===== config.mk =====
export PLATFORM = asap7
export DESIGN_NAME = ccr_ctrl
export DESIGN_NICKNAME = d
export VERILOG_FILES = /design/src/rtl/ccr_ctrl_pkg.sv /design/src/rtl/ccr_ctrl_stack.sv /design/src/rtl/ccr_ctrl.sv
export SDC_FILE = /design/constraint.sdc
export NUM_CORES = 1
export LEC_CHECK = 0
export BUFFER_PORTS_ARGS = -buffer_cell BUFx2_ASAP7_75t_R
export CAP_MARGIN = 20
export CORE_UTILIZATION = 60
export CORNER = BC
export DETAILED_ROUTE_END_ITERATION = 12
export PLACE_DENSITY = 0.84
export SETUP_SLACK_MARGIN = 40.0
export SLEW_MARGIN = 5
export SYNTH_ARGS = -nofsm -noshare
export SYNTH_HDL_FRONTEND = slang
export SYNTH_HIERARCHICAL = 1
export SYNTH_MINIMUM_KEEP_SIZE = 0
export SYNTH_SLANG_ARGS = --single-unit

===== constraint.sdc =====
# times in ps, capacitances in fF
create_clock -name clk -period 653 [get_ports clk]
set_input_delay 0 -clock clk [delete_from_list [all_inputs] [get_ports clk]]
set_output_delay 0 -clock clk [all_outputs]
set_load 3 [all_outputs]

===== src/rtl/ccr_ctrl_pkg.sv =====
// ---------------------------------------------------------------------------
// ccr_ctrl_pkg
// Shared definitions for the condition-code register controller:
//   - ALU operation codes seen in the EX stage
//   - bit positions of the {C,N,Z} flags inside a 3-bit flag vector
//   - condition codes of a taken jump
// ---------------------------------------------------------------------------
package ccr_ctrl_pkg;

    // ALU operation codes
    localparam logic [3:0] OP_ZERO = 4'b0000;
    localparam logic [3:0] OP_SETC = 4'b0001;
    localparam logic [3:0] OP_CLRC = 4'b0010;
    localparam logic [3:0] OP_NOP  = 4'b0011;
    localparam logic [3:0] OP_NOT  = 4'b0100;
    localparam logic [3:0] OP_INC  = 4'b0101;
    localparam logic [3:0] OP_DEC  = 4'b0110;
    localparam logic [3:0] OP_MOV  = 4'b0111;
    localparam logic [3:0] OP_ADD  = 4'b1000;
    localparam logic [3:0] OP_SUB  = 4'b1001;
    localparam logic [3:0] OP_AND  = 4'b1010;
    localparam logic [3:0] OP_OR   = 4'b1011;
    localparam logic [3:0] OP_SHL  = 4'b1100;
    localparam logic [3:0] OP_SHR  = 4'b1101;
    localparam logic [3:0] OP_IN   = 4'b1110;
    localparam logic [3:0] OP_OUT  = 4'b1111;

    // Flag bit indices within {C,N,Z}
    localparam int FLG_Z = 0;
    localparam int FLG_N = 1;
    localparam int FLG_C = 2;

    // Kind of taken jump
    typedef enum logic [1:0] {
        JC_JMP = 2'b00,
        JC_JZ  = 2'b01,
        JC_JN  = 2'b10,
        JC_JC  = 2'b11
    } jmp_cond_e;

endpackage : ccr_ctrl_pkg


===== src/rtl/ccr_ctrl_stack.sv =====
// ---------------------------------------------------------------------------
// ccr_stack
// DEPTH x 3-bit LIFO holding saved condition codes across nested interrupts.
// Ports:
//   clk, rst_n  : clock, asynchronous active-low reset (clears the count only)
//   i_push      : push i_din (ignored when full)
//   i_pop       : pop the top entry (ignored when empty); wins over i_push
//   i_din       : data to push
//   o_top       : current top entry (meaningless when empty)
//   o_full      : DEPTH entries held
//   o_empty     : no entries held
// ---------------------------------------------------------------------------
module ccr_stack
    import ccr_ctrl_pkg::*;
#(
    parameter int DEPTH = 4
) (
    input  logic       clk,
    input  logic       rst_n,
    input  logic       i_push,
    input  logic       i_pop,
    input  logic [2:0] i_din,
    output logic [2:0] o_top,
    output logic       o_full,
    output logic       o_empty
);

    localparam int CW = $clog2(DEPTH + 1);
    localparam int IW = (DEPTH > 1) ? $clog2(DEPTH) : 1;
    localparam logic [CW-1:0] FULL_CNT = CW'(DEPTH);

    logic [2:0]    r_mem [DEPTH];
    logic [CW-1:0] r_count;
    logic [CW-1:0] w_top_idx;
    logic          w_do_push;
    logic          w_do_pop;

    assign o_full    = (r_count == FULL_CNT);
    assign o_empty   = (r_count == CW'(0));
    assign w_do_pop  = i_pop && !o_empty;
    assign w_do_push = i_push && !o_full && !w_do_pop;
    assign w_top_idx = r_count - CW'(1);
    assign o_top     = r_mem[w_top_idx[IW-1:0]];

    // Entry count; contents need no reset because the count gates every read.
    always_ff @(posedge clk or negedge rst_n) begin
        if (!rst_n) begin
            r_count <= CW'(0);
        end else if (w_do_pop) begin
            r_count <= r_count - CW'(1);
        end else if (w_do_push) begin
            r_count <= r_count + CW'(1);
        end else begin
            r_count <= r_count;
        end
    end

    // Storage write at the first free slot.
    always_ff @(posedge clk) begin
        if (w_do_push) begin
            r_mem[r_count[IW-1:0]] <= i_din;
        end
    end

endmodule : ccr_stack


===== src/rtl/ccr_ctrl.sv =====
// ---------------------------------------------------------------------------
// ccr_ctrl
// Condition-code register controller. Owns the architectural {C,N,Z} flags,
// commits ALU flags per EX opcode, clears the flag consumed by a taken
// conditional jump, and saves/restores flags on interrupt entry / RTI.
// Optional feature macro: CCR_FWD_EN (adds ccr_fwd, the next-edge ccr value).
// Ports:
//   clk, rst_n   : clock, asynchronous active-low reset
//   ex_valid     : EX holds a real instruction
//   alu_op       : EX opcode
//   alu_flags    : ALU flags {C,N,Z}
//   jmp_taken    : taken jump this cycle
//   jmp_cond     : 00 JMP, 01 JZ, 10 JN, 11 JC
//   int_save     : push flags (interrupt entry)
//   rti_restore  : pop flags (RTI)
//   ccr_fwd      : (CCR_FWD_EN only) value ccr takes at the next edge
//   ccr          : registered flags {C,N,Z}
//   stack_empty  : no saved entries
//   stack_full   : DEPTH saved entries
//   ovf_err      : sticky stack misuse error
// ---------------------------------------------------------------------------
module ccr_ctrl
    import ccr_ctrl_pkg::*;
#(
    parameter int DEPTH = 4
) (
    input  logic       clk,
    input  logic       rst_n,
    input  logic       ex_valid,
    input  logic [3:0] alu_op,
    input  logic [2:0] alu_flags,
    input  logic       jmp_taken,
    input  logic [1:0] jmp_cond,
    input  logic       int_save,
    input  logic       rti_restore,
`ifdef CCR_FWD_EN
    output logic [2:0] ccr_fwd,
`else
`endif
    output logic [2:0] ccr,
    output logic       stack_empty,
    output logic       stack_full,
    output logic       ovf_err
);

    logic [2:0] r_ccr;
    logic       r_ovf_err;
    logic [2:0] w_ex;
    logic [2:0] w_upd;
    logic [2:0] w_next;
    logic [2:0] w_top;
    logic       w_full;
    logic       w_empty;
    logic       w_push;
    logic       w_pop;
    logic       w_err;

    // EX-stage flag commit selected by opcode.
    always_comb begin
        w_ex = r_ccr;
        if (ex_valid) begin
            case (alu_op)
                OP_SETC: w_ex[FLG_C] = 1'b1;
                OP_CLRC: w_ex[FLG_C] = 1'b0;
                OP_NOT, OP_DEC, OP_SUB, OP_AND, OP_OR: begin
                    w_ex[FLG_N] = alu_flags[FLG_N];
                    w_ex[FLG_Z] = alu_flags[FLG_Z];
                end
                OP_INC, OP_ADD, OP_SHL, OP_SHR: w_ex = alu_flags;
                default: w_ex = r_ccr;
            endcase
        end else begin
            w_ex = r_ccr;
        end
    end

    // Taken conditional jump consumes (clears) its flag after the EX commit.
    always_comb begin
        w_upd = w_ex;
        if (jmp_taken) begin
            case (jmp_cond)
                JC_JZ:   w_upd[FLG_Z] = 1'b0;
                JC_JN:   w_upd[FLG_N] = 1'b0;
                JC_JC:   w_upd[FLG_C] = 1'b0;
                default: w_upd = w_ex;
            endcase
        end else begin
            w_upd = w_ex;
        end
    end

    // Restore takes priority over save; a simultaneous request is an error.
    assign w_pop  = rti_restore && !w_empty;
    assign w_push = int_save && !rti_restore && !w_full;
    assign w_err  = (int_save && rti_restore) ||
                    (int_save && w_full) ||
                    (rti_restore && w_empty);
    assign w_next = w_pop ? w_top : w_upd;

    ccr_stack #(
        .DEPTH (DEPTH)
    ) u_stack (
        .clk     (clk),
        .rst_n   (rst_n),
        .i_push  (w_push),
        .i_pop   (w_pop),
        .i_din   (w_upd),
        .o_top   (w_top),
        .o_full  (w_full),
        .o_empty (w_empty)
    );

    // Architectural flag register and sticky error flag.
    always_ff @(posedge clk or negedge rst_n) begin
        if (!rst_n) begin
            r_ccr     <= 3'b000;
            r_ovf_err <= 1'b0;
        end else begin
            r_ccr     <= w_next;
            r_ovf_err <= r_ovf_err | w_err;
        end
    end

    assign ccr         = r_ccr;
    assign ovf_err     = r_ovf_err;
    assign stack_full  = w_full;
    assign stack_empty = w_empty;

`ifdef CCR_FWD_EN
    assign ccr_fwd = w_next;
`else
    // Without forwarding, consumers see only the registered ccr.
`endif

endmodule : ccr_ctrl


===== asap7_excerpts/config.mk =====
# Some lines of asap7/config.mk
# A value set with ?= is a default, which the design's own settings replace.
export DONT_USE_CELLS          = *x1p*_ASAP7* *xp*_ASAP7*
export DONT_USE_CELLS          += SDF* ICG*
export MIN_ROUTING_LAYER       ?= M2
export MIN_CLK_ROUTING_LAYER   ?= M4
export MAX_ROUTING_LAYER       ?= M7

===== asap7_excerpts/tech.lef =====
# Some lines of asap7/lef/asap7_tech_1x_201209.lef
LAYER M2
  TYPE ROUTING ;
  DIRECTION HORIZONTAL ;
  WIDTH 0.018 ;
  PITCH 0.045 0.036 ;
END M2
LAYER M3
  TYPE ROUTING ;
  DIRECTION VERTICAL ;
  PITCH 0.036 ;
  WIDTH 0.018 ;
END M3
LAYER M4
  TYPE ROUTING ;
  DIRECTION HORIZONTAL ;
  PITCH 0.048 ;
  WIDTH 0.024 ;
END M4
LAYER M5
  TYPE ROUTING ;
  DIRECTION VERTICAL ;
  PITCH 0.048 ;
  WIDTH 0.024 ;
END M5
LAYER M6
  TYPE ROUTING ;
  DIRECTION HORIZONTAL ;
  PITCH 0.064 ;
  WIDTH 0.032 ;
END M6
LAYER M7
  TYPE ROUTING ;
  DIRECTION VERTICAL ;
  PITCH 0.064 ;
  WIDTH 0.032 ;
  TYPE ROUTING ;
  DIRECTION VERTICAL ;
END M7
# Some lines of asap7/lef/asap7sc7p5t_28_R_1x_220121a.lef
SITE asap7sc7p5t
  CLASS CORE ;
  SIZE 0.054 BY 0.270 ;
END asap7sc7p5t

===== asap7_excerpts/setRC.tcl =====
# Some lines of asap7/setRC.tcl
# kohm/um and fF/um, for estimates until the routed wires are extracted.
set_layer_rc -layer M2 -resistance 4.62311E-02 -capacitance 1.84542E-01
set_layer_rc -layer M3 -resistance 3.63251E-02 -capacitance 1.53955E-01
set_layer_rc -layer M4 -resistance 2.03083E-02 -capacitance 1.89434E-01
set_layer_rc -layer M5 -resistance 1.93005E-02 -capacitance 1.71593E-01
set_layer_rc -layer M6 -resistance 1.18619E-02 -capacitance 1.76146E-01
set_layer_rc -layer M7 -resistance 1.25311E-02 -capacitance 1.47030E-01
set_wire_rc -signal -resistance 3.23151E-02 -capacitance 1.73323E-01
set_wire_rc -clock -resistance 5.13971E-02 -capacitance 1.44549E-01

===== asap7_excerpts/cells.lib =====
/* Excerpt of the cell library that the flow read, with its values unchanged. It holds, for a
   selection of cell families, the type with the most total area after synthesis of the first run.
   It also covers part of the worst setup path after synthesis of the first run. Delay tables are
   given for some arcs of that path, cut to the rows and columns near its slews and loads. Where
   several tables fit an arc's edges, the slowest sets its delay; tables that set no delay on this
   path are left out. All files have the units and conditions of the first. Everything else is left
   out. */
/* asap7/lib/NLDM/asap7sc7p5t_AO_RVT_FF_nldm_211120.lib.gz */
library (asap7sc7p5t_AO_RVT_FF_nldm_211120) {
  delay_model : table_lookup;
  capacitive_load_unit (1,ff);
  leakage_power_unit : "1pW";
  time_unit : "1ps";
  voltage_unit : "1V";
  input_threshold_pct_fall : 50;
  input_threshold_pct_rise : 50;
  nom_temperature : 0;
  nom_voltage : 0.77;
  output_threshold_pct_fall : 50;
  output_threshold_pct_rise : 50;
  slew_lower_threshold_pct_fall : 10;
  slew_lower_threshold_pct_rise : 10;
  slew_upper_threshold_pct_fall : 90;
  slew_upper_threshold_pct_rise : 90;
  operating_conditions (PVT_0P77V_0C) {
    process : 1;
    temperature : 0;
    voltage : 0.77;
  }
  cell (AO21x1_ASAP7_75t_R) {
    area : 0.08748;
    leakage_power () {
      value : 82.0151;
    }
    pin (Y) {
      direction : output;
      function : "(A1 * A2) + (B)";
      max_capacitance : 46.08;
    }
    pin (A1) {
      direction : input;
      capacitance : 0.620008;
      rise_capacitance : 0.620008;
      fall_capacitance : 0.611597;
    }
    pin (A2) {
      direction : input;
      capacitance : 0.634173;
      rise_capacitance : 0.634173;
      fall_capacitance : 0.634001;
    }
    pin (B) {
      direction : input;
      capacitance : 0.634463;
      rise_capacitance : 0.626818;
      fall_capacitance : 0.634463;
    }
  }
}
/* asap7/lib/NLDM/asap7sc7p5t_INVBUF_RVT_FF_nldm_220122.lib.gz */
library (asap7sc7p5t_INVBUF_RVT_FF_nldm_211120) {
  lu_table_template (delay_template_7x7_x1) {
    variable_1 : input_net_transition;
    variable_2 : total_output_net_capacitance;
  }
  cell (INVx1_ASAP7_75t_R) {
    area : 0.04374;
    pin (Y) {
      direction : output;
      function : "!A";
      max_capacitance : 46.08;
      timing () {
        related_pin : "A";
        timing_sense : negative_unate;
        timing_type : combinational;
        cell_fall (delay_template_7x7_x1) {
          index_1 ("10, 20, 40, 80");
          index_2 ("1.44, 2.88, 5.76");
          values ( \
            "7.93671, 11.3697, 17.9746", \
            "10.1602, 14.3589, 21.2492", \
            "13.0167, 18.6943, 27.2499", \
            "16.525, 24.021, 35.6269" \
          );
        }
      }
    }
    pin (A) {
      direction : input;
      capacitance : 0.683716;
      rise_capacitance : 0.683678;
      fall_capacitance : 0.683716;
    }
  }
}
/* asap7/lib/NLDM/asap7sc7p5t_OA_RVT_FF_nldm_211120.lib.gz */
library (asap7sc7p5t_OA_RVT_FF_nldm_211120) {
  lu_table_template (delay_template_7x7_x1) {
    variable_1 : input_net_transition;
    variable_2 : total_output_net_capacitance;
  }
  cell (OA21x2_ASAP7_75t_R) {
    area : 0.10206;
    leakage_power () {
      value : 118.393;
    }
    pin (Y) {
      direction : output;
      function : "(A1 * B) + (A2 * B)";
      max_capacitance : 92.16;
      timing () {
        related_pin : "B";
        timing_sense : positive_unate;
        timing_type : combinational;
        when : "(A1 * !A2)";
        cell_rise (delay_template_7x7_x1) {
          index_1 ("5, 10, 20");
          index_2 ("1.44, 2.88, 5.76");
          values ( \
            "16.2206, 18.7715, 23.1502", \
            "17.1387, 19.688, 24.067", \
            "18.9316, 21.4773, 25.8598" \
          );
        }
      }
    }
    pin (A1) {
      direction : input;
      capacitance : 0.618357;
      rise_capacitance : 0.61012;
      fall_capacitance : 0.618357;
    }
    pin (A2) {
      direction : input;
      capacitance : 0.64849;
      rise_capacitance : 0.64849;
      fall_capacitance : 0.648421;
    }
    pin (B) {
      direction : input;
      capacitance : 0.636321;
      rise_capacitance : 0.636321;
      fall_capacitance : 0.629252;
    }
  }
}
/* asap7/lib/NLDM/asap7sc7p5t_SIMPLE_RVT_FF_nldm_211120.lib.gz */
library (asap7sc7p5t_SIMPLE_RVT_FF_nldm_250407) {
  lu_table_template (delay_template_7x7) {
    variable_1 : input_net_transition;
    variable_2 : total_output_net_capacitance;
  }
  cell (AND3x1_ASAP7_75t_R) {
    area : 0.08748;
    pin (Y) {
      direction : output;
      function : "(A * B * C)";
      max_capacitance : 46.08;
      timing () {
        related_pin : "B";
        timing_sense : positive_unate;
        timing_type : combinational;
        cell_fall (delay_template_7x7) {
          index_1 ("10, 20, 40");
          index_2 ("2.88, 5.76, 11.52");
          values ( \
            "17.9346, 24.6822, 38.0235", \
            "20.6945, 27.4595, 40.8074", \
            "24.4796, 31.3095, 44.6898" \
          );
        }
      }
    }
    pin (A) {
      direction : input;
      capacitance : 0.653322;
      rise_capacitance : 0.652422;
      fall_capacitance : 0.653322;
    }
    pin (B) {
      direction : input;
      capacitance : 0.612447;
      rise_capacitance : 0.612447;
      fall_capacitance : 0.601276;
    }
    pin (C) {
      direction : input;
      capacitance : 0.645417;
      rise_capacitance : 0.645417;
      fall_capacitance : 0.633478;
    }
  }
  cell (NAND2x1_ASAP7_75t_R) {
    area : 0.08748;
    pin (Y) {
      direction : output;
      function : "(!A) + (!B)";
      max_capacitance : 46.08;
      timing () {
        related_pin : "B";
        timing_sense : negative_unate;
        timing_type : combinational;
        cell_rise (delay_template_7x7) {
          index_1 ("5, 10, 20");
          index_2 ("0.72, 1.44, 2.88");
          values ( \
            "6.22961, 8.31209, 12.2772", \
            "7.80387, 9.91639, 13.8902", \
            "10.0462, 12.84, 17.2648" \
          );
        }
      }
    }
    pin (A) {
      direction : input;
      capacitance : 1.07898;
      rise_capacitance : 1.07898;
      fall_capacitance : 1.04531;
    }
    pin (B) {
      direction : input;
      capacitance : 1.08055;
      rise_capacitance : 1.07894;
      fall_capacitance : 1.08055;
    }
  }
  cell (OR4x1_ASAP7_75t_R) {
    area : 0.10206;
    pin (Y) {
      direction : output;
      function : "(A) + (B) + (C) + (D)";
      max_capacitance : 46.08;
      timing () {
        related_pin : "C";
        timing_sense : positive_unate;
        timing_type : combinational;
        cell_fall (delay_template_7x7) {
          index_1 ("10, 20");
          index_2 ("0.72, 1.44");
          values ( \
            "25.9044, 28.7735", \
            "27.6714, 30.5369" \
          );
        }
      }
    }
    pin (A) {
      direction : input;
      capacitance : 0.65693;
      rise_capacitance : 0.65693;
      fall_capacitance : 0.65538;
    }
    pin (B) {
      direction : input;
      capacitance : 0.613645;
      rise_capacitance : 0.602144;
      fall_capacitance : 0.613645;
    }
    pin (C) {
      direction : input;
      capacitance : 0.612334;
      rise_capacitance : 0.599666;
      fall_capacitance : 0.612334;
    }
    pin (D) {
      direction : input;
      capacitance : 0.630443;
      rise_capacitance : 0.61667;
      fall_capacitance : 0.630443;
    }
  }
}
/* asap7/lib/NLDM/asap7sc7p5t_SEQ_RVT_FF_nldm_220123.lib */
library (asap7sc7p5t_SEQ_RVT_FF_nldm_220123) {
  lu_table_template (delay_template_7x7) {
    variable_1 : input_net_transition;
    variable_2 : total_output_net_capacitance;
  }
  cell (DFFASRHQNx1_ASAP7_75t_R) {
    area : 0.37908;
    pin (QN) {
      direction : output;
      function : "IQN";
      max_capacitance : 46.08;
      timing () {
        related_pin : "CLK";
        timing_sense : non_unate;
        timing_type : rising_edge;
        cell_fall (delay_template_7x7) {
          index_1 ("5, 10");
          index_2 ("0.72, 1.44, 2.88");
          values ( \
            "36.5224, 40.4407, 46.7566", \
            "38.0546, 41.9779, 48.2945" \
          );
        }
      }
    }
    pin (CLK) {
      direction : input;
      capacitance : 0.503152;
      rise_capacitance : 0.503152;
      fall_capacitance : 0.502958;
    }
    pin (D) {
      direction : input;
      capacitance : 0.623429;
      rise_capacitance : 0.623429;
      fall_capacitance : 0.620511;
    }
    pin (RESETN) {
      direction : input;
      capacitance : 0.802909;
      rise_capacitance : 0.802909;
      fall_capacitance : 0.800303;
    }
    pin (SETN) {
      direction : input;
      capacitance : 1.16446;
      rise_capacitance : 1.16211;
      fall_capacitance : 1.16446;
    }
    ff (IQN,IQNN) {
      clear : "!SETN";
      clocked_on : "CLK";
      next_state : "!D";
      preset : "!RESETN";
    }
  }
  cell (DFFHQNx1_ASAP7_75t_R) {
    area : 0.2916;
    leakage_power () {
      value : 150.698;
    }
    pin (QN) {
      direction : output;
      function : "IQN";
      max_capacitance : 46.08;
    }
    pin (CLK) {
      direction : input;
      capacitance : 0.52201;
      rise_capacitance : 0.517449;
      fall_capacitance : 0.52201;
    }
    pin (D) {
      direction : input;
      capacitance : 0.62135;
      rise_capacitance : 0.62135;
      fall_capacitance : 0.619256;
    }
    ff (IQN,IQNN) {
      clocked_on : "CLK";
      next_state : "!D";
    }
  }
}

; ---- Word-level counts from Yosys, hierarchy flattened
; Memory sizes are Yosys's and may differ from the RTL's.
; Cells that the tools add are included.
; W data, S select, Z words.
[classes]
n_addsub = 2
n_eq_ne = 15
mux = 12
n_bitwise = 1
n_reduce_logical = 19
[ops]
columns = op, n
row1 = $eq A4 B4 Y1 const B, 6
row2 = $mux W3, 5
row3 = $eq A4 B3 Y1 const B, 3
row4 = $logic_and A1 B1 Y1, 9
row5 = $reduce_or A9 Y1, 1
row6 = $mux W1, 5
row7 = $eq A2 B2 Y1 const B, 2
row8 = $eq A4 B1 Y1 const B, 1
row9 = $eq A4 B2 Y1 const B, 1
row10 = $logic_not A1 Y1, 4
row11 = $reduce_or A4 Y1, 1
row12 = $add A3 B1 Y3 const B, 1
row13 = $eq A3 B3 Y1 const B, 1
row14 = $logic_not A3 Y1, 1
row15 = $pmux W1 S3, 1
row16 = $sub A3 B1 Y3 const B, 1
row17 = $eq A2 B1 Y1 const B, 1
row18 = $logic_or A1 B1 Y1, 2
row19 = $mux W2, 1
row20 = $reduce_bool A2 Y1, 1
row21 = $or A1 B1 Y1, 1
[word_totals]
register_bits = 7
ramBits = 12
memories = 1
[memory_table]
columns = memory, words, word_bits, rd, rd_ports_with_merged_regs, write_ports, line_no
row1 = u_stack.r_mem, 4, 3, 1, 0, 1, ccr_ctrl_stack.sv:32  ; logic [2:0] r_mem [DEPTH];

; ---- Depth between registers and ports, before layout
; Gate-level depths: netlist of the first run.
[depth]
depth_word = 8
mapped_depth = 10
ltp_nobuf = 8

; ---- Modules after synthesis
; Netlist of the first run, hierarchy kept.
[by_module_without_submodules]
columns = mod, instances, cells_per_inst, area_each_um2
row1 = ccr_stack, 1, 88, 11.562
row2 = ccr_ctrl, 1, 50, 5.555

; ---- Least setup slack after synthesis of the first run
; No wires, ideal clock.
[synth_path]
path_kind = flip-flop to flip-flop
startpoint = register u_stack.r_count[1]
endpoint = memory u_stack.r_mem[3][2]
arrival_time_ps = 218.1
required_ps = 638.0
path_slack_ps = 419.8
path_stages_with_launch = 11
n_path_buf = 3
synth_period_minus_slack_ps = 233.2
cell_sequence = DFFASRHQNx1 -> BUFx6f -> BUFx3 -> AND3x1 -> INVx1 -> AND3x1 -> INVx1 -> OR4x1 -> BUFx3 -> NAND2x1 -> OA21x2
[synth_between]
word_cells_on_any_way = 12
classes_between = 1 x eq/ne / 2 x mux / 9 x reduce/logical
[synth_lines]
columns = item, line_no
row1 = "start, declared", ccr_ctrl_stack.sv:33  ; logic [CW-1:0] r_count;
row2 = "start signal, assigned", ccr_ctrl_stack.sv:50  ; r_count <= r_count - CW'(1);
row3 = "start signal, assigned", ccr_ctrl_stack.sv:52  ; r_count <= r_count + CW'(1);
row4 = "start signal, assigned", ccr_ctrl_stack.sv:54  ; r_count <= r_count;
row5 = $eq A3 B3 Y1, ccr_ctrl_stack.sv:38  ; assign o_full = (r_count == FULL_CNT);
row6 = via stack_full, ccr_ctrl.sv:42  ; output logic stack_full,
row7 = $logic_not A1 Y1, ccr_ctrl.sv:94  ; assign w_push = int_save && !rti_restore && !w_full;
row8 = $logic_and A1 B1 Y1, ccr_ctrl.sv:94
row9 = via w_push, ccr_ctrl.sv:54  ; logic w_push;
row10 = $logic_and A1 B1 Y1 (2 in a row), ccr_ctrl_stack.sv:41  ; assign w_do_push = i_push && !o_full && !w_do_pop;
row11 = $mux W1, ccr_ctrl_stack.sv:60  ; if (w_do_push) begin
row12 = $mux W1 (not written as such), ccr_ctrl_stack.sv:61  ; r_mem[r_count[IW-1:0]] <= i_din;
row13 = "end, declared", ccr_ctrl_stack.sv:32
; The timed path passes the listed nets, and every way through them passes these cells.

; ---- Worst setup path in the final report of the first run
[layout_path]
startpoint = register u_stack.r_count[1]
endpoint = memory u_stack.r_mem[3][1]
[layout_between]
elab_chain_cells = 8
word_cells_on_any_way = 12
classes_between = 1 x eq/ne / 2 x mux / 9 x reduce/logical
[layout_lines]
columns = item, line_no
row1 = $logic_not A3 Y1, ccr_ctrl_stack.sv:39  ; assign o_empty = (r_count == CW'(0));
row2 = $logic_not A1 Y1, ccr_ctrl.sv:93  ; assign w_pop = rti_restore && !w_empty;
row3 = $logic_and A1 B1 Y1, ccr_ctrl.sv:93
row4 = via w_pop, ccr_ctrl.sv:55  ; logic w_pop;
row5 = $logic_and A1 B1 Y1, ccr_ctrl_stack.sv:40  ; assign w_do_pop = i_pop && !o_empty;
row6 = $logic_not A1 Y1, ccr_ctrl_stack.sv:41
row7 = $logic_and A1 B1 Y1, ccr_ctrl_stack.sv:41
row8 = $mux W1, ccr_ctrl_stack.sv:60
row9 = $mux W1 (not written as such), ccr_ctrl_stack.sv:61
; The timed path passes the listed nets, and every way through them passes these cells.

; ---- Use of the excerpt's cells after synthesis of the first run
[synth_cells_by_type]
columns = lib_cell, n, total_area_um2
row1 = DFFHQNx1, 12, 3.499
row2 = DFFASRHQNx1, 7, 2.654
row3 = OA21x2, 14, 1.429
row4 = AO21x1, 15, 1.312
row5 = NAND2x1, 15, 1.312
row6 = INVx1, 20, 0.875
row7 = AND3x1, 5, 0.437
row8 = OR4x1, 1, 0.102
row9 = types not in the excerpt (22), 49, 5.497
row10 = total, 138, 17.117

; ---- Cell delays on the worst setup path before layout of the first run
; No wires, ideal clock.
[synth_path_start]
path_kind = flip-flop to flip-flop
launch_clock_arrival_ps = 0.0
[synth_path_arcs]
columns = lib_cell, pins, edge_in_out, input_slew_ps, load_fF, cell_delay_ps
row1 = DFFASRHQNx1, CLK->QN, rise->fall, 0.0, 1.33, 38.3
row2 = BUFx6f, A->Y, fall->fall, 18.3, 9.54, 19.4
row3 = BUFx3, A->Y, fall->fall, 11.7, 6.28, 19.1
row4 = AND3x1, B->Y, fall->fall, 13.6, 4.30, 22.3
row5 = INVx1, A->Y, fall->rise, 23.1, 0.61, 8.7
row6 = AND3x1, B->Y, rise->rise, 10.2, 3.57, 26.7
row7 = INVx1, A->Y, rise->fall, 25.3, 2.45, 14.1
row8 = OR4x1, C->Y, fall->fall, 17.6, 0.69, 27.1
row9 = BUFx3, A->Y, fall->fall, 9.8, 5.84, 18.1
row10 = NAND2x1, B->Y, fall->rise, 12.9, 0.64, 8.2
row11 = OA21x2, B->Y, rise->rise, 12.7, 0.62, 16.2
[synth_capture]
arrival_time_ps = 218.1
required_ps = 638.0
path_slack_ps = 419.8

==> results of run 1 <==
==> power by group <==
group / internal (mW) / switching, mW
sequential: 0.0793 / 0.0280
clock: 0.0166 / 0.0141
combinational: 0.0737 / 0.0577
==> placed cells by master, fill, tap and decap left out, drive strengths merged, types with 6 or more instances in the layout <==
| cell type | n |
|---|---|
| OA21 | 14 |
| NOR2 | 6 |
| DFFHQN | 12 |
| AO21 | 16 |
| OA211 | 6 |
| AND3 | 6 |
| NAND2 | 15 |
| TIEHI | 7 |
| DFFASRHQN | 7 |
| INV | 22 |
| BUF | 31 |
==> tightest hold or removal path, delay by kind of cell <==
kind,cells,cell delay (ps)
buffers and inverters,5,63
==> sequential cells by signal (all words and copies together) (netlist names) <==
register	flops
u_stack/r_mem	12
ovf_err	1
u_stack/r_count	3
ccr	3
==> kinds of logic after synthesis <==
logic type | Yosys count
other | 2
buffers and inverters | 28
DFF | 19
and+or+nand+nor | 42
AOI/OAI and AO/OA | 47
==> layer usage <==
layer,part of all wire,GRT usage,vias to the layer above
M1,-,-,519
M2,0.36,0.162,685
M3,0.50,0.159,71
M4,0.079,0.0250,20
M5,0.053,0.0214,0
M6,0,0,0
M7,0,0,-
==> metrics by stage <==
stage	utilization	power (mW)	setup slack, ps	instances
global route	0.743	0.278	375	206
finish	0.743	0.269	387	206
floorplan	-	0.229	420	143
global placement	0.707	0.236	389	195
CTS	0.743	0.269	387	206
detailed placement	0.707	0.239	382	195
==> Yosys cell counts (2+ instances only) <==
cell type / count / share of area
AO32x1: 2 / 0.014
AND3x1: 5 / 0.026
DFFASRHQNx1: 7 / 0.16
OA21x2: 14 / 0.083
NOR2x1: 6 / 0.031
BUFx3: 3 / 0.015
OR2x2: 5 / 0.026
DFFHQNx1: 12 / 0.20
OAI21x1: 4 / 0.027
AO21x1: 15 / 0.077
OR4x2: 2 / 0.014
NAND2x1: 15 / 0.077
OR3x1: 4 / 0.020
TIEHIx1: 2 / 0.0051
OA211x2: 6 / 0.041
INVx1: 20 / 0.051
BUFx6f: 3 / 0.026
==> worst paths after layout <==
check,slack (ps),cells past startpoint,to,startpoint
min in group clk,5,4,ovf_err,int_save
worst max register to register,387,7,u_stack/r_mem[3][1],u_stack/r_count[1]
worst max-delay path,387,7,u_stack/r_mem[3][1],u_stack/r_count[1]
worst min register to register,45,2,u_stack/r_mem[1][2],u_stack/r_mem[1][2]
max in group asynchronous,635,5,ccr[2],rst_n
worst min-delay path,4,5,u_stack/r_count[0],rst_n
==> final cells by class <==
cell class              count  area (sq um)
well taps                  38          1.11
multi-input cells          89          9.11
flip-flops and latches     19          6.15
repair buffers             27          1.97
clock buffers               4         0.452
inverters                  22          1.06
tie cells                   7         0.306
fillers                   154          6.98
==> flow_summary.json, run 1 <==
{
  "ant_nets": 0,
  "cts_setup_buffers": 0,
  "cts_root_buf": "BUFx2",
  "nNetsFinal": 184,
  "cts_buffers": 3,
  "synth_flop_cell": "DFFHQNx1",
  "cts_tree": "done",
  "ys_warn_count": 33,
  "clk-insertion-delay-late_ps": 34,
  "fp.dieH_um": 7.34,
  "io_buffers": 20,
  "fmax_mhz": 3750,
  "antenna_cells": 0,
  "p_per_area_mw_per_mm2": 13400,
  "routed_wl_um": 303,
  "crit_buf_inv": 2,
  "finalSetupTns_ps": 0,
  "place_congestion": 0.460,
  "grt_usage": 0.0756,
  "dr.pass1.iters": 3,
  "crit_chain": "AND3x4, INVx1, NAND2x1, INVx1, OR4x1, NAND2x1, OA21x2",
  "cts_hold_buf": 7,
  "initial_core_util": 0.631,
  "period_share": 0.408,
  "ys_seq_area_frac": 0.359,
  "die_x_um": 7.34,
  "drt-initial-drc-count": 27,
  "num_vias": 1295,
  "wl_m3_um": 152,
  "post_cts_resized": 0,
  "cts_buffer_depth": 2,
  "outcome": "finished clean",
  "crit_family": "simple AND/OR/NAND/NOR gates",
  "dieArea_sq_um": 53.9,
  "synth_area_sq_um": 17.1,
  "p_leak_nw": 10.8,
  "synthSimpleGateAreaFrac": 0.233,
  "relSlewSlack": 0.646,
  "endpoint_kind": "flip-flop",
  "grt_pass1_wl_um": 518,
  "cts_num_sinks": 19,
  "drc": 0,
  "dr_wl_m4_um": 24,
  "worstPathRequired_ps": 682,
  "start_kind": "flip-flop",
  "ios": 21,
  "synthArstFlopShare": 0.368,
  "clock_skew_ps": 2.91,
  "min_path_type": "in -> async",
  "drt-vias-per-instance": 6.29,
  "design_area_sq_um": 20.2,
  "cts.htree.levels": 1,
  "drv_slew": 0,
  "max-vdd-ir-drop_v": 0.00554,
  "syn_to_final_growth_pct": 17.8,
  "synth-compound-area-share": 0.299,
  "hold_ws_ps": 4.06,
  "yosys.cell_types.count": 30,
  "rsz0062_at_grt": "no",
  "grt_pass1_vias": 1266,
  "hold_viol": 0,
  "ys_ff_latch": 19,
  "overflow": 0,
  "synth_comb_area_leader": "compound AO/OA/AOI/OAI gates",
  "post-route-min-period_ps": 266,
  "wl_per_cell_um": 1.47,
  "place_area_sq_um": 19.2,
  "cp_slowest_stage_delay_ps": 90,
  "worst-setup-path-type": "reg -> reg",
  "critical_path.max_fanout": 17,
  "synth_area_per_cell_sq_um": 0.124,
  "core_area_sq_um": 27.1,
  "clkTransAtPathRegs_ps": 26,
  "rows": 19,
  "slowest_stage": "DFFASRHQNx1",
  "drive_gt1_frac": 0.393,
  "synthCells": 138,
  "synth_xor_area_frac": 0,
  "drt-m2-wl_um": 110,
  "cap_viol_max_count": 0,
  "worstPathArrival_ps": 295,
  "synthAdderAreaFrac": 0,
  "grt_max_degree": 18,
  "finalSetupViolCount": 0,
  "dpl.hpwl_um": 240,
  "tightestPinTransition_ps": 113
}
(Power assumes the default switching activity.)
==> run 2: changes to the inputs <==
--- a/config.mk
+++ b/config.mk
@@ -7,10 +7,10 @@
 export LEC_CHECK = 0
 export BUFFER_PORTS_ARGS = -buffer_cell BUFx2_ASAP7_75t_R
 export CAP_MARGIN = 20
-export CORE_UTILIZATION = 60
+export CORE_UTILIZATION = 51
 export CORNER = BC
 export DETAILED_ROUTE_END_ITERATION = 12
-export PLACE_DENSITY = 0.84
+export PLACE_DENSITY = 0.76
 export SETUP_SLACK_MARGIN = 40.0
 export SLEW_MARGIN = 5
 export SYNTH_ARGS = -nofsm -noshare
==> constraint.sdc (replaced) <==
# times in ps, capacitances in fF
create_clock -name clk -period 240 [get_ports clk]
set_input_delay 0 -clock clk [delete_from_list [all_inputs] [get_ports clk]]
set_output_delay 0 -clock clk [all_outputs]
set_load 3 [all_outputs]
==> flow_summary.json, run 2 (synthesized netlist as in run 1, its figures left out) <==
{
  "r2r_cells": 8,
  "nNetsFinal": 193,
  "dpl.hpwl_um": 231,
  "fp.dieH_um": 7.79,
  "initial_core_util": 0.527,
  "io_buffers": 20,
  "place_congestion": 0.477,
  "cts_root_buf": "BUFx2",
  "grt_pass1_vias": 1195,
  "hold_start": "rti_restore",
  "cts_num_sinks": 19,
  "largest_reg_flops": 12,
  "clk-insertion-delay-late_ps": 34,
  "clock_skew_ps": 2.74,
  "worstPathRequired_ps": 268,
  "overflow": 0,
  "final_cell_mix": "BUFx2 (30), INVx1 (15), AO21x1 (15)",
  "worst-setup-path-type": "reg -> reg",
  "clkTransAtPathRegs_ps": 24,
  "post-route-min-period_ps": 197,
  "period_share": 0.822,
  "rows": 21,
  "tightestPinTransition_ps": 38.7,
  "drc": 0,
  "ant_nets": 0,
  "drv_slew": 0,
  "cts_buffer_depth": 2,
  "max-vdd-ir-drop_v": 0.0162,
  "r2r_start": "u_stack/r_count[2]",
  "layout_commonest_cell": "BUFx2",
  "hold_path_end": "ccr[1]",
  "hold_ws_ps": 4.68,
  "routed_wl_um": 305,
  "antenna_cells": 0,
  "cp-startpoint": "u_stack/r_count[2]",
  "p_per_area_mw_per_mm2": 34700,
  "r2r-end": "u_stack/r_mem[3][1]",
  "relSlewSlack": 0.879,
  "grt_usage": 0.0616,
  "min_path_type": "in -> reg",
  "num_vias": 1308,
  "fmax_mhz": 5070,
  "hold_depth": 4,
  "grt_pass1_wl_um": 479,
  "cts_buffers": 3,
  "start_kind": "flip-flop",
  "finalSetupTns_ps": 0,
  "die_x_um": 7.79,
  "dieArea_sq_um": 60.7,
  "core_area_sq_um": 32.5,
  "endpoint_kind": "flip-flop",
  "worstPathArrival_ps": 226,
  "ios": 21,
  "grt_max_degree": 16,
  "wl_per_cell_um": 1.39,
  "regToRegSetupSlack_ps": 43,
  "rsz0062_at_grt": "yes",
  "drt-initial-drc-count": 24,
  "dr.pass1.iters": 4,
  "outcome": "finished clean",
  "p_leak_nw": 12.2,
  "critical_path.max_fanout": 6,
  "cap_viol_max_count": 0,
  "syn_to_final_growth_pct": 24.7,
  "cts.htree.levels": 1,
  "hold_viol": 0,
  "cts_tree": "done",
  "finalSetupViolCount": 0,
  "drt-vias-per-instance": 5.97,
  "drive_gt1_frac": 0.475
}
run 2: cell types whose count changed in the layout (fill, tap and decap cells not counted), sizes merged:
cell	delta
BUF	+9
run 2: power breakdown:
part / switching [mW] / internal (mW)
Clock: 0.0362 / 0.0223
Sequential: 0.0460 / 0.215
Combinational: 0.198 / 0.224
run 2: area by class of cell:
class                           instances  area, sq um
Multi-Input combinational cell         89         9.42
Inverter                               22         1.18
Sequential cell                        19         6.15
Tap cell                               42         1.22
Timing Repair Buffer                   36         2.77
Tie cell                                7        0.306
Fill cell                             163         11.1
Clock buffer                            4        0.292
run 2: critical path, cell delays in order, from the launching register on:
cell and delay, ps:
DFFASRHQNx1 55, INVx2 9, AND3x4 22, INVx2 6
AND3x4 23, INVx3 7, OR4x2 41, NAND2x1 11
OA21x2 16
run 2: how the worst max path moves through the flow:
stage                           to  slack (ps)  cells after the start
6_report       u_stack/r_mem[3][1]          43                      8
5_1_grt        u_stack/r_mem[3][0]          38                      8
4_1_cts        u_stack/r_mem[3][0]          40                      8
3_5_place_dp   u_stack/r_mem[3][1]          18                      8
3_3_place_gp   u_stack/r_mem[3][2]          22                      8
2_1_floorplan  u_stack/r_mem[3][2]          29                     10
run 2: per-stage QoR:
step           power (mW)  area [sq um]  cells  utilization  worst slack, ps
5_1_grt             0.765          21.3    219        0.658             38.5
4_1_cts             0.734          20.9    214        0.644             40.4
3_5_place_dp        0.662          19.9    201        0.612             17.6
2_1_floorplan       0.634          17.8    143            -             29.0
3_3_place_gp        0.659          19.9    201        0.612             22.5
6_report            0.742          21.3    219        0.658             42.6
run 2: layer usage:
layer  wire length, um  up-vias  share of wire  global-route usage
M2                 120      694           0.39               0.142
M5                  12        0          0.039              0.0160
M3                 153       60           0.50               0.125
M7                   0        -              0                   0
M6                   0        0              0                   0
M4                  19       17          0.062              0.0175
M1                   -      537              -                   -
run 2: repair_timing:
item	4_1_cts	5_1_grt
endpoints found under the setup margin	11	9
cloned	0	0
hold endpoints to repair	10	0
setup buffers	3	5
hold buffers	6	0
pin swaps	1	5
gates resized for setup	3	0
==> run 3: changes to the inputs <==
--- a/config.mk
+++ b/config.mk
@@ -5,9 +5,10 @@
 export SDC_FILE = /design/constraint.sdc
 export NUM_CORES = 1
 export LEC_CHECK = 0
+export ABC_AREA = 1
 export BUFFER_PORTS_ARGS = -buffer_cell BUFx2_ASAP7_75t_R
 export CAP_MARGIN = 20
-export CORE_UTILIZATION = 51
+export CORE_UTILIZATION = 52
 export CORNER = BC
 export DETAILED_ROUTE_END_ITERATION = 12
 export PLACE_DENSITY = 0.76
==> constraint.sdc (replaced) <==
# times in ps, capacitances in fF
create_clock -name clk -period 160 [get_ports clk]
set_input_delay 0 -clock clk [delete_from_list [all_inputs] [get_ports clk]]
set_output_delay 0 -clock clk [all_outputs]
set_load 3 [all_outputs]
==> flow_summary.json, run 3 <==
{
  "dp_cells": 254,
  "slowest_stage": "DFFASRHQNx1",
  "grt_use_m2": 0.170,
  "drt-initial-drc-count": 7,
  "drive_gt1_frac": 0.449,
  "synth_area_sq_um": 19.8,
  "grt_max_degree": 11,
  "global_route.usage.m3": 0.194,
  "dpl.hpwl_um": 301,
  "postLayoutCoreUtil": 0.783,
  "regToRegSetupSlack_ps": -32,
  "r2r-end": "u_stack/r_count[0]",
  "layout_commonest_cell": "BUFx2",
  "worstPathArrival_ps": 217,
  "cap_viol_max_count": 0,
  "relSlewSlack": 0.831,
  "drt-vias-per-instance": 5.59,
  "synth.largest_area_cell": "DFFHQNx1",
  "cp_slowest_stage_delay_ps": 52,
  "hold_ws_ps": 0.985,
  "cts_buffers": 3,
  "clock_skew_ps": 3.23,
  "p_leak_nw": 16.7,
  "p_seq_frac": 0.258,
  "cp-endpoint": "u_stack/r_count[0]",
  "rows": 22,
  "clk-insertion-delay-late_ps": 35,
  "synth_flop_cell": "DFFHQNx1",
  "nNetsFinal": 263,
  "fmax_mhz": 5200,
  "r2r_start": "u_stack/r_count[1]",
  "overflow": 0,
  "worstPathRequired_ps": 185,
  "io_buffers": 20,
  "cts_num_sinks": 19,
  "ys_warn_count": 33,
  "cts.htree.levels": 1,
  "final_cell_mix": "BUFx2 (39), BUFx3 (33), INVx1 (28)",
  "cts_tree": "done",
  "routed_wl_um": 430,
  "worst-setup-path-type": "reg -> reg",
  "hold_viol": 0,
  "rsz0062_at_grt": "yes",
  "critical_path.max_fanout": 5,
  "cpMostUsedCell": "NAND2x2",
  "antenna_cells": 0,
  "start_kind": "flip-flop",
  "max-vdd-ir-drop_v": 0.0152,
  "r2r_cells": 7,
  "synthArstFlopShare": 0.368,
  "die_x_um": 8.18,
  "ys_seq_area_frac": 0.310,
  "ant_nets": 0,
  "tightestPinTransition_ps": 54.1,
  "p_per_area_mw_per_mm2": 52100,
  "num_vias": 1628,
  "grt_pass1_vias": 1612,
  "synthCells": 165,
  "p_int_uw": 833,
  "syn_to_final_growth_pct": 43.1,
  "p_clk_frac": 0.062,
  "finalSetupViolCount": 18,
  "synth.area.top_cells": "DFFHQNx1 (18%), DFFASRHQNx1 (13%), OAI21x1 (11%)",
  "initial_core_util": 0.547,
  "fp.dieH_um": 8.18,
  "power_switching_uw": 647,
  "grt_pass1_wl_um": 714,
  "endpoint_kind": "flip-flop",
  "drv_slew": 0,
  "cp-startpoint": "u_stack/r_count[1]",
  "cts_root_buf": "BUFx2",
  "dr.pass1.iters": 3,
  "finalWorstSetupSlack_ps": -32.5,
  "dieArea_sq_um": 66.9,
  "place_congestion": 0.502,
  "use_m4": 0.0155,
  "min_path_type": "in -> reg",
  "largest_reg_flops": 12,
  "ios": 21,
  "busiest_layer": "M3",
  "post-route-min-period_ps": 192,
  "period_share": 1.20,
  "crit_chain": "NAND2x2, NOR2x2, INVx2, AND3x4, OAI21x1, NAND2x2, XOR2x2",
  "core_area_sq_um": 36.2,
  "wl_per_cell_um": 1.48,
  "fin_cells": 291,
  "cts_buffer_depth": 2,
  "outcome": "complete, but fails checks",
  "synth_top_area_share": 0.176,
  "violations": "setup timing",
  "combPwrFrac": 0.680,
  "switching_share": 0.437,
  "clkTransAtPathRegs_ps": 26,
  "yosys.cell_types.count": 22,
  "ys_ff_latch": 19,
  "synthTopCellsByCount": "INVx1 (34), NOR2x1 (21), NAND2x1 (18), OAI21x1 (18), DFFHQNx1 (12)",
  "grt_usage": 0.0848,
  "synth_area_per_cell_sq_um": 0.120,
  "post-synth-top-count-cell": "INVx1",
  "drc": 0
}
run 3: layout make-up:
type	count	area (sq um)
Tie cell	7	0.306
Fill cell	169	7.86
Tap cell	44	1.28
Timing Repair Buffer	73	6.17
Sequential cell	19	6.15
Multi-Input combinational cell	107	12.4
Clock buffer	4	0.292
Inverter	37	1.78
run 3: power groups by stage:
stage | clock network (mW) | registers (mW) | logic (mW)
after floorplan | 0 | 0.395 | 0.634
after global placement | 0 | 0.385 | 0.851
after detailed placement | 0 | 0.388 | 0.863
after CTS | 0.0924 | 0.380 | 0.973
after global routing | 0.0979 | 0.386 | 1.04
final | 0.0912 | 0.382 | 1.01
run 3: worst min path at each step:
| stage | from | endpoint | slack, ps | cells past startpoint |
|---|---|---|---|---|
| after floorplan | rst_n | ccr[0] | -17 | 0 |
| after global placement | rst_n | ovf_err | 5 | 1 |
| after detailed placement | rst_n | ovf_err | 5 | 1 |
| after CTS | jmp_cond[1] | ccr[2] | 0.3 | 5 |
| after global routing | int_save | ovf_err | 0.2 | 4 |
| final | int_save | ovf_err | 1 | 4 |
run 3: cell families after synthesis:
family / count (synthesis) / share of synthesized area
AO/OA/AOI/OAI: 38 / 0.222
XOR/XNOR: 3 / 0.0242
buffers and inverters: 38 / 0.0911
flip-flops: 19 / 0.310
other: 2 / 0.00441
AND/OR/NAND/NOR: 65 / 0.348
run 3: critical path, delay by kind of cell, from the launching register on:
kind / cells / cell delay, ps
and+or+nand+nor: 4 / 75
buffers and inverters: 1 / 8
DFF: 1 / 52
xor gates and xnor gates: 1 / 27
AOI/OAI and AO/OA: 1 / 18
run 3: stage by stage:
step	setup TNS [ps]	power, mW	setup WS (ps)	instance area [sq um]
after floorplan	-801	1.03	-58.1	20.6
after global placement	-292	1.24	-25.3	25.0
after detailed placement	-345	1.25	-29.4	25.0
after CTS	-310	1.45	-27.2	28.0
after global routing	-489	1.53	-37.5	28.4
final	-393	1.48	-32.5	28.4
run 3: per-layer routing:
metal	up-vias	wire, um
M4	11	20
M2	881	153
M6	0	0
M1	671	-
M7	-	0
M5	0	14
M3	65	242
run 3: what timing repair did:
action,in CTS,in global routing
setup buffers,12,4
cloned,1,0
endpoints found under the hold margin,11,1
hold buffers,15,1
resized for setup,9,0
setup endpoints to repair,21,21
pin swaps,12,6
